### src/rtl/t5_fetch.sv
// Barrel-threaded instruction fetch for 4 harts with branch redirect and kill.
// Ports: sclk/srst, hena, bra/bpc in; iack in; istb/iadr/fpc/sena out.
module t5_fetch #(
    parameter int          XLEN     = 32,
    parameter logic [31:0] RESET_PC = 32'h0000_0000
) (
    input  logic            sclk,
    input  logic            srst,
    input  logic [3:0]      hena,
    input  logic            bra,
    input  logic [XLEN-1:0] bpc,
    input  logic            iack,
    output logic            istb,
    output logic [XLEN-1:0] iadr,
    output logic [XLEN-1:0] fpc,
    output logic            sena
);

    typedef enum logic {IDLE, FETCH} state_t;

    localparam int PW = XLEN - 2;

    state_t          r_state, w_state_nxt;
    logic [PW-1:0]   r_pc [4];
    logic [PW-1:0]   w_pc_nxt [4];
    logic [PW-1:0]   r_adr, w_adr_nxt;
    logic [1:0]      r_hptr, w_hptr_nxt;
    logic            r_kill, w_kill_nxt;
    logic [1:0]      w_bh;
    logic            w_hit;
    logic            w_ack;
    logic [1:0]      w_pick;

    // First enabled hart scanning base, base+1, base+2, base+3 (mod 4).
    function automatic logic [1:0] pick(input logic [3:0] en,
                                        input logic [1:0] base);
        logic [1:0] k;
        pick = base;
        for (int i = 3; i >= 0; i--) begin
            k = base + 2'(i);
            if (en[k]) pick = k;
        end
    endfunction

    assign w_bh  = bpc[1:0];
    assign w_ack = (r_state == FETCH) && iack;
    // Redirect aimed at the hart whose word is in flight.
    assign w_hit = bra && (r_state == FETCH) && (w_bh == r_hptr);

    assign istb = (r_state == FETCH);
    assign iadr = istb ? {r_adr, 2'b00} : '0;
    assign fpc  = {iadr[XLEN-1:2], r_hptr};
    assign sena = w_ack && !r_kill && !w_hit;

    // A killed word must not advance its PC: the redirect already set it.
    always_comb begin
        for (int n = 0; n < 4; n++) begin
            w_pc_nxt[n] = r_pc[n];
            if (bra && (w_bh == 2'(n)))
                w_pc_nxt[n] = bpc[XLEN-1:2];
            else if (w_ack && !r_kill && (r_hptr == 2'(n)))
                w_pc_nxt[n] = r_pc[n] + 1'b1;
        end
    end

    assign w_pick = (r_state == IDLE) ? pick(hena, 2'd0)
                                      : pick(hena, r_hptr + 2'd1);

    always_comb begin
        w_state_nxt = r_state;
        w_hptr_nxt  = r_hptr;
        w_adr_nxt   = r_adr;
        w_kill_nxt  = r_kill;
        unique case (r_state)
            IDLE: begin
                w_kill_nxt = 1'b0;
                if (hena != 4'd0) begin
                    w_state_nxt = FETCH;
                    w_hptr_nxt  = w_pick;
                    w_adr_nxt   = w_pc_nxt[w_pick];
                end
            end
            FETCH: begin
                if (iack) begin
                    w_kill_nxt = 1'b0;
                    if (hena == 4'd0) begin
                        w_state_nxt = IDLE;
                    end else begin
                        w_hptr_nxt = w_pick;
                        w_adr_nxt  = w_pc_nxt[w_pick];
                    end
                end else if (w_hit) begin
                    w_kill_nxt = 1'b1;
                end
            end
            default: w_state_nxt = IDLE;
        endcase
    end

    always_ff @(posedge sclk or negedge srst) begin
        if (!srst) begin
            r_state <= IDLE;
            r_hptr  <= 2'd0;
            r_kill  <= 1'b0;
            r_adr   <= '0;
            for (int n = 0; n < 4; n++)
                r_pc[n] <= RESET_PC[XLEN-1:2];
        end else begin
            r_state <= w_state_nxt;
            r_hptr  <= w_hptr_nxt;
            r_kill  <= w_kill_nxt;
            r_adr   <= w_adr_nxt;
            for (int n = 0; n < 4; n++)
                r_pc[n] <= w_pc_nxt[n];
        end
    end

endmodule

### config.mk
export PLATFORM = ihp-sg13g2
export DESIGN_NAME = t5_fetch
export DESIGN_NICKNAME = d
export VERILOG_FILES = /design/src/rtl/t5_fetch.sv
export SDC_FILE = /design/constraint.sdc
export NUM_CORES = 1
export LEC_CHECK = 0
export ABC_CLOCK_PERIOD_IN_PS = 4100
export BUFFER_PORTS_ARGS = -buffer_cell sg13g2_buf_1
export CAP_MARGIN = 10
export CORE_MARGIN = 25
export CORE_UTILIZATION = 55
export DETAILED_ROUTE_END_ITERATION = 8
export HOLD_SLACK_MARGIN = 0.08
export PLACE_DENSITY_LB_ADDON = 0.3
export SYNTH_ARGS = -nofsm -noshare
export SYNTH_HDL_FRONTEND = slang
export SYNTH_SLANG_ARGS = --single-unit
### constraint.sdc
create_clock -name sclk -period 4.1 [get_ports sclk]
set_input_delay 0.41 -clock sclk [delete_from_list [all_inputs] [get_ports sclk]]
set_output_delay 0.41 -clock sclk [all_outputs]
set_load 0.03 [all_outputs]
# Word-level counts from Yosys, hierarchy flattened
# Cells that the tools add are included.
# totals
ff_bits,154
in_bits,40
out_inout_bits,66
wordCells,98
# op_classes
n_addsub,8
order_cmp,5
eq_ne,11
muxes,44
bitwise,2
n_reduce_logical,20
# op_table
cell,n
$mux W30,13
$add A30 B1 Y30 const B,4
$bmux W30 S2,1
$pmux W30 S2,1
$mux W32,1
$mux W2,12
$logic_and A1 B1 Y1,13
$lt A2 B3 Y1 const B,4
$mux W1,9
$bmux W1 S2,4
$eq A2 B2 Y1 const B,4
$add A2 B1 Y2 const B,2
$add A2 B2 Y2 const B,2
$eq A2 B1 Y1 const B,2
$logic_not A2 Y1,2
$logic_not A4 Y1,1
$ne A2 B2 Y1 const B,2
$pmux W1 S2,2
$pmux W2 S2,1
$reduce_bool A4 Y1,1
$ge A3 B3 Y1 const B,1
$ne A3 B2 Y1 const B,1
$not A2 Y3,1
$reduce_and A3 Y1,1
4 further kinds,5

# Longest topological paths before layout
# Gate-level depths: netlist (run 1).
# depth
word_depth,16
mapped_depth,11
ltp_nobuf,7

# Worst setup path before layout (run 1)
# No wires, ideal clock.
# synth_timing
kind,in2reg
start,input port iack
end,register r_adr[13]
setup_ns,0.119
arrival_ns,1.578
required_ns,3.981
setup_slack_ns,2.403
stages,10
path_buffers,3
path_cell_list,buf_2 and3_1 buf_2 and4_1 buf_2 a221oi_1 or4_1 mux2_1 a21o_1 a21o_1
# synth_lines
item,line_no,text
start: declaration,12,"input logic iack,"
end signal: assignment,112,r_adr <= w_adr_nxt;
end: declaration,26,"logic [PW-1:0] r_adr, w_adr_nxt;"

# Final worst setup path (run 1)
# layout_timing
start,register r_hptr[1]
end,register r_adr[21]
# layout_via
elab_chain_len,16
elab_cells_between_ends,41
classes_between,add/sub (4); eq/ne (3); mux (28); bitwise (1); reduce/logical (5)
# layout_rtl
item,line_no,text
start: declaration,27,"logic [1:0] r_hptr, w_hptr_nxt;"
start signal: assignment,110,r_hptr <= w_hptr_nxt;
$add A2 B1 Y2,67,": pick(hena, r_hptr + 2'd1);"
$add A2 B2 Y2,40,k = base + 2'(i);
$bmux W1 S2,41,if (en[k]) pick = k;
$mux W1 (implied by the code),41,
$mux W2 (4 in series),41,
$mux W2,66,"assign w_pick = (r_state == IDLE) ? pick(hena, 2'd0)"
$not A2 Y3 (implied by the code),"80, 90",
$bmux W30 S2 (*),"80, 90",
$mux W30 (implied by the code) (*) (2 in series),"80, 90",
$mux W30,86,if (hena == 4'd0) begin
$mux W30,84,if (iack) begin
$pmux W30 S2 (*),74,unique case (r_state)
# Every way passes the cells marked *; elsewhere a longest branch is shown, timed or not. The select of a mux whose other input is x is not followed.
# A chain may end at the register's enable or synchronous reset.

==> results of run 1 <==
[layer usage]
layer | track usage | routed length [um] | vias to the layer above
Metal1 | - | - | 4760
Metal2 | 0.260 | 21800 | 4503
Metal3 | 0.183 | 21700 | 404
Metal4 | 0.00645 | 2610 | 4
Metal5 | 0 | 25 | -
[layout make-up]
class / instances / area, um2
clock buffer: 49 / 1500
clock inverter: 6 / 32.7
fill: 1736 / 12800
inverter: 43 / 234
multi-input combinational: 932 / 9730
sequential: 154 / 7540
tie: 2 / 14.5
timing repair buffer: 203 / 1470
[final timing paths]
kind | startpoint | endpoint | slack, ps
min in group asynchronous | srst | r_pc[28] | 430
worst max register to register | r_hptr[1] | r_adr[21] | 1770
worst min-delay path | bpc[6] | r_pc[64] | 290
worst max-delay path | r_hptr[1] | r_adr[21] | 1770
max in group asynchronous | srst | r_pc[60] | 2620
worst min register to register | r_adr[19] | r_adr[19] | 310
[sequential cells by signal, indices dropped and copies added (netlist names)]
signal / count
r_pc: 120
r_adr: 30
r_hptr: 2
istb: 1
r_kill: 1
[logic make-up (layout without fill, tap and decap cells)]
kind of cell	Yosys count	after routing	synth area share
AND/OR/NAND/NOR	604	604	0.300
buffers and inverters	188	301	0.0754
flip-flops	154	154	0.404
multiplexers	44	44	0.0481
other	1	2	0.000388
XOR/XNOR	78	78	0.0606
AO/OA/AOI/OAI	206	206	0.112
[cell usage in the layout, fill, tap and decap left out, types with 5 or more instances in the layout]
| cell type | netlist | routed |
|---|---|---|
| sg13g2_dfrbpq_1 | 154 | 154 |
| sg13g2_or3_1 | 8 | 8 |
| sg13g2_mux2_1 | 39 | 39 |
| sg13g2_and3_1 | 17 | 17 |
| sg13g2_nor3_1 | 13 | 13 |
| sg13g2_nor4_2 | 6 | 6 |
| sg13g2_buf_1 | 108 | 203 |
| sg13g2_mux4_1 | 5 | 5 |
| sg13g2_a22oi_1 | 20 | 20 |
| sg13g2_nand2b_1 | 26 | 26 |
| sg13g2_and4_1 | 21 | 21 |
| sg13g2_xnor2_1 | 47 | 47 |
| sg13g2_nor4_1 | 24 | 24 |
| sg13g2_nand2_1 | 166 | 166 |
| sg13g2_nand4_1 | 57 | 57 |
| sg13g2_or4_1 | 19 | 19 |
| sg13g2_or2_1 | 8 | 8 |
| sg13g2_inv_1 | 43 | 49 |
| sg13g2_buf_8 | 2 | 33 |
| sg13g2_a21o_1 | 17 | 17 |
| sg13g2_a221oi_1 | 22 | 22 |
| sg13g2_nor2b_1 | 9 | 9 |
| sg13g2_a21oi_1 | 58 | 58 |
| sg13g2_buf_16 | 0 | 16 |
| sg13g2_nor2_1 | 72 | 72 |
| sg13g2_xor2_1 | 31 | 31 |
| sg13g2_and2_1 | 82 | 82 |
| sg13g2_nand3_1 | 69 | 69 |
| sg13g2_o21ai_1 | 89 | 89 |
[worst register-to-register path, delay by kind of cell, from the launching register on]
family / cells / stage delay [ps]
and+or+nand+nor: 1 / 130
DFF: 1 / 280
AOI/OAI and AO/OA: 5 / 970
buffers and inverters: 4 / 820
[power groups by stage]
stage	Clock (mW)	Sequential (mW)	Combinational, mW
finish	1.69	2.70	1.47
global route	1.76	2.73	1.59
CTS	1.68	2.69	1.46
detailed placement	0	2.70	1.45
global placement	0	2.69	1.43
floorplan	0	2.62	1.11
==> flow_metrics.tcl, run 1 <==
set metrics [dict create \
    postCtsHoldBufs 0 \
    setup_violations 0 \
    min-delay-path-class "in2reg" \
    place.detailed.instances 1334 \
    antenna-diode-count 0 \
    synth.area.top_cells "sg13g2_dfrbpq_1, sg13g2_nand2_1, sg13g2_o21ai_1" \
    primary_flip_flop_cell_chosen_by_synthesis_mapping "sg13g2_dfrbpq_1" \
    leakage_power_nw 919 \
    clock.fmax_mhz 428 \
    drv_fanout 1 \
    die_width_um 234 \
    crit_path_end_kind "flip-flop" \
    failed_checks "max-fanout violations" \
    number_of_global_route_vias_before_repair 9180 \
    worst-endpoint-required_ps 4330 \
    postSynthRegisterBits 154 \
    first_pass_grt_wire_length_um 67900 \
    layoutNonFillerInstCount 1389 \
    status "finished with violations" \
    net-switching-power_mw 1.69 \
    place.port_buffers 103 \
    global_route.overflow_total 0 \
    grt_start_max_net_pins 17 \
    io_pins 106 \
    cts_repair_resize_count 0 \
    critical_path.most_common_cell "sg13g2_buf_1" \
    clk_pin_slew_worst_paths_ps 30 \
    clock_skew_ps 5.55 \
    drt-wirelength-per-cell_um 33.2 \
    global_route.usage.total 0.110 \
    period_minus_slack_ps 2330 \
    slew-limit-headroom 0.712 \
    vias_per_cell 6.96 \
    p_sw_frac 0.289 \
    critPathKind "reg2reg" \
    final_design_utilization 0.615 \
    power_mw 5.85 \
    finalHoldViolCount 0 \
    post-cts-setup-buffer-count 0 \
    worst_path_setup_slack_after_routing_ps 1770 \
    drt_pre_antenna_iters 4 \
    register_area_share_after_synthesis 0.404 \
    post_synth_inst_count 1275 \
    worst_ep_arrival_time_ps 2560 \
    placementRows 48 \
    period_share 0.569 \
    place.detailed.hpwl_um 37400 \
    combPwrFrac 0.251 \
    grt_setup_unrepaired "no" \
    power_frac_clock 0.288 \
    chip_height_um 234 \
    totalNegativeSetupSlack_ps 0 \
    timing.reg2reg.worst_path_depth 10 \
    floorplan.core_area_mm2 0.0334 \
    netlist.top_cell.by_area "sg13g2_dfrbpq_1" \
    hold_path_depth 3 \
    warnings_from_yosys 1 \
    yosysMostFrequentCell "sg13g2_nand2_1" \
    remaining_drc_errors 0 \
    clockBufferDepth 3 \
    clock-root-buffer "sg13g2_buf_8" \
    postRouteAntennaNets 0 \
    dp_worst_setup_slack_ps 1720 \
    crit_path_slowest_cell "sg13g2_a21oi_1" \
    syn_std_cell_area_mm2 0.0187 \
    via_count 9671 \
    synth_cell_type_count 35 \
    cp_top_family "compound AO/OA/AOI/OAI gates" \
    cap_violations 0 \
    growth_of_design_area_from_synthesis_to_finish_pct 9.86 \
    vdd.ir_drop.worst_mv 4.30 \
    design.die.area_mm2 0.0549 \
    worstPathBufferInverterCount 4 \
    synth.cells.most_frequent "sg13g2_nand2_1, sg13g2_dfrbpq_1, sg13g2_buf_1" \
    clock_tree.htree_level_count 5 \
    cell_internal_pwr_mw 4.16 \
    power_density_mw_per_mm2 285 \
    layout-drive-gt1-share 0.0418 \
    finalInstanceArea_mm2 0.0205 \
    fin_hold_ws_ps 294 \
    detail_route.wirelength_um 46100 \
    grt_antenna_before_repair 0 \
    place_congestion 0.531 \
    timing.final.max_slew_violations 0 \
    timing.critical_path.depth 10 \
    tritoncts.num_buffers 49 \
    layout.nets 1425 \
    initial_core_util 0.560 \
    slowest_delay_ps 440 \
    dpl-instance-area_mm2 0.0190 \
    synth_top_area_share 0.404 \
    tightest_slew_ps 722 \
    pwr-share-seq 0.461 \
    syn_area_per_cell_um2 14.7 \
    critPathMaxFanout 8 \
    crit_path_start_kind "flip-flop" \
    cts_tree "done" \
    tapcell.inserted 0 \
    clock_latency_ps 370 \
    numClockSinks 154 \
    drt_iter0_markers 704 \
    path_cells "buf_1 -> inv_1 -> a221oi_1 -> o21ai_1 -> a21oi_1 -> buf_1 -> buf_1 -> and2_1 -> a22oi_1 -> a221oi_1" \
]
Power figures use the tool's default switching activity.
==> inputs of run 2 (changes only) <==
--- a/config.mk
+++ b/config.mk
@@ -5,7 +5,7 @@
 export SDC_FILE = /design/constraint.sdc
 export NUM_CORES = 1
 export LEC_CHECK = 0
-export ABC_CLOCK_PERIOD_IN_PS = 4100
+export ABC_CLOCK_PERIOD_IN_PS = 2300
 export BUFFER_PORTS_ARGS = -buffer_cell sg13g2_buf_1
 export CAP_MARGIN = 10
 export CORE_MARGIN = 25
==> constraint.sdc (replaced) <==
create_clock -name sclk -period 2.3 [get_ports sclk]
set_input_delay 0.23 -clock sclk [delete_from_list [all_inputs] [get_ports sclk]]
set_output_delay 0.23 -clock sclk [all_outputs]
set_load 0.03 [all_outputs]
==> run 2 against run 1 <==
  * The flow still finishes with violations (max-fanout violations)
  * Setup slack worse by 1500 ps
  * Register-to-register slack worse by 1500 ps
  * Global-route usage is 0.15 points higher
  * Critical path type unchanged
  * Critical endpoint is now r_adr[6]
==> flow_metrics.tcl, run 2 (synthesis results as in run 1) <==
set metrics [dict create \
    io_pins 106 \
    initial_core_util 0.560 \
    totalNegativeSetupSlack_ps 0 \
    hold_path_depth 3 \
    leakage_power_nw 906 \
    critPathMaxFanout 8 \
    worst_ep_arrival_time_ps 2240 \
    detail_route.wirelength_um 46800 \
    number_of_global_route_vias_before_repair 9369 \
    remaining_drc_errors 0 \
    crit_path_slowest_cell "sg13g2_buf_1" \
    min-delay-path-class "in2reg" \
    placementRows 48 \
    crit_path_start_kind "flip-flop" \
    final_design_utilization 0.623 \
    max_ffs_per_register 120 \
    design.die.area_mm2 0.0549 \
    numClockSinks 154 \
    growth_of_design_area_from_synthesis_to_finish_pct 11.1 \
    setup_violations 0 \
    layout-drive-gt1-share 0.0480 \
    finalInstanceArea_mm2 0.0208 \
    reg2reg_from "r_hptr[1]" \
    worstPathBufferInverterCount 3 \
    chip_height_um 234 \
    slew-limit-headroom 0.802 \
    period_share 0.876 \
    power_density_mw_per_mm2 504 \
    regToRegSetupSlack_ps 280 \
    place.port_buffers 103 \
    period_minus_slack_ps 2020 \
    fin_hold_ws_ps 119 \
    tightest_slew_ps 495 \
    final_common_cell "sg13g2_buf_1" \
    antenna-diode-count 0 \
    finalHoldViolCount 0 \
    layout.nets 1453 \
    clock.fmax_mhz 496 \
    drv_fanout 1 \
    vdd.ir_drop.worst_mv 17.4 \
    cp_top_family "buffers and inverters" \
    clock_tree.htree_level_count 5 \
    timing.reg2reg.worst_path_depth 9 \
    drt_pre_antenna_iters 5 \
    r2r_end "r_adr[6]" \
    crit_path_end_kind "flip-flop" \
    clockBufferDepth 3 \
    global_route.usage.total 0.112 \
    timing.final.max_slew_violations 0 \
    slowest_delay_ps 300 \
    critical_path.most_common_cell "sg13g2_buf_1" \
    clock_latency_ps 380 \
    drt_iter0_markers 661 \
    via_count 9816 \
    layout.cells.most_common_list "sg13g2_buf_1, sg13g2_nand2_1, sg13g2_dfrbpq_1, sg13g2_o21ai_1, sg13g2_and2_1" \
    critPathKind "reg2reg" \
    die_width_um 234 \
    cts_tree "done" \
    cp-startpoint "r_hptr[1]" \
    worst_hold_path.endpoint "r_pc[107]" \
    vias_per_cell 6.93 \
    clock_skew_ps 9.38 \
    floorplan.core_area_mm2 0.0334 \
    clk_pin_slew_worst_paths_ps 30 \
    grt_antenna_before_repair 0 \
    grt_setup_unrepaired "no" \
    hold_path_startpoint "bpc[19]" \
    drt-wirelength-per-cell_um 33.0 \
    global_route.overflow_total 0 \
    tapcell.inserted 0 \
    largest-register "r_pc" \
    worst_path_setup_slack_after_routing_ps 285 \
    grt_start_max_net_pins 17 \
    failed_checks "max-fanout violations" \
    path_cells "buf_1 -> nor2b_1 -> o21ai_1 -> o21ai_1 -> a21oi_1 -> buf_1 -> buf_1 -> mux2_1 -> a221oi_1" \
    status "finished with violations" \
    place.detailed.instances 1360 \
    postRouteAntennaNets 0 \
    worst-endpoint-required_ps 2530 \
    layoutNonFillerInstCount 1417 \
    reg_top3 "r_pc x120, r_adr x30, r_hptr x2" \
    place.detailed.hpwl_um 37900 \
    tritoncts.num_buffers 49 \
    clock-root-buffer "sg13g2_buf_8" \
    cap_violations 0 \
    power_mw 10.5 \
    first_pass_grt_wire_length_um 69100 \
    dpl-instance-area_mm2 0.0192 \
    place_congestion 0.542 \
    dp_worst_setup_slack_ps 251 \
]
-- run 2: cell count changes in the layout (fill, tap and decap cells not counted) --
cell / change
sg13g2_dlygate4sd3_1: +2
sg13g2_buf_1: +16
sg13g2_buf_2: +10
-- run 2: final cells by class --
class	count	area, um2
Clock buffer	49	1500
Timing Repair Buffer	231	1710
Sequential cell	154	7540
Multi-Input combinational cell	932	9730
Fill cell	1729	12600
Clock inverter	6	32.7
Inverter	43	234
Tie cell	2	14.5
-- run 2: worst reg2reg max path: stages, from the launching register on --
cell             delay [ps]
sg13g2_dfrbpq_1         250
sg13g2_buf_1            190
sg13g2_nor2b_1           60
sg13g2_o21ai_1          100
sg13g2_o21ai_1          140
sg13g2_a21oi_1          210
sg13g2_buf_1            200
sg13g2_buf_1            300
sg13g2_mux2_1           240
sg13g2_a221oi_1         160
-- run 2: layer usage --
metal / wire, um / global-route usage / share of wire
Metal5: 54 / 0 / 0.0012
Metal4: 2570 / 0.00414 / 0.055
Metal3: 21800 / 0.185 / 0.47
Metal2: 22300 / 0.267 / 0.48
-- run 2: how the worst max path moves through the flow --
stage                     end  slack [ps]  cells past startpoint
finish               r_adr[6]         280                      9
global route        r_adr[16]         110                      8
CTS                  r_adr[6]         310                      9
detailed placement  r_adr[21]         250                      9
global placement    r_adr[23]         330                      8
floorplan           r_adr[17]         700                     10
-- run 2: report_power, final --
| part | switching (mW) | internal (mW) | total, mW |
|---|---|---|---|
| Clock | 0.933 | 2.07 | 3.00 |
| Combinational | 1.71 | 0.946 | 2.65 |
| Sequential | 0.392 | 4.42 | 4.81 |
| Total | 3.03 | 7.44 | 10.5 |
-- run 2: what timing repair did --
item / 4_1_cts / 5_1_grt
resized for setup: 0 / 0
hold endpoints to repair: 1 / 1
setup buffers: 0 / 0
hold buffers: 1 / 1
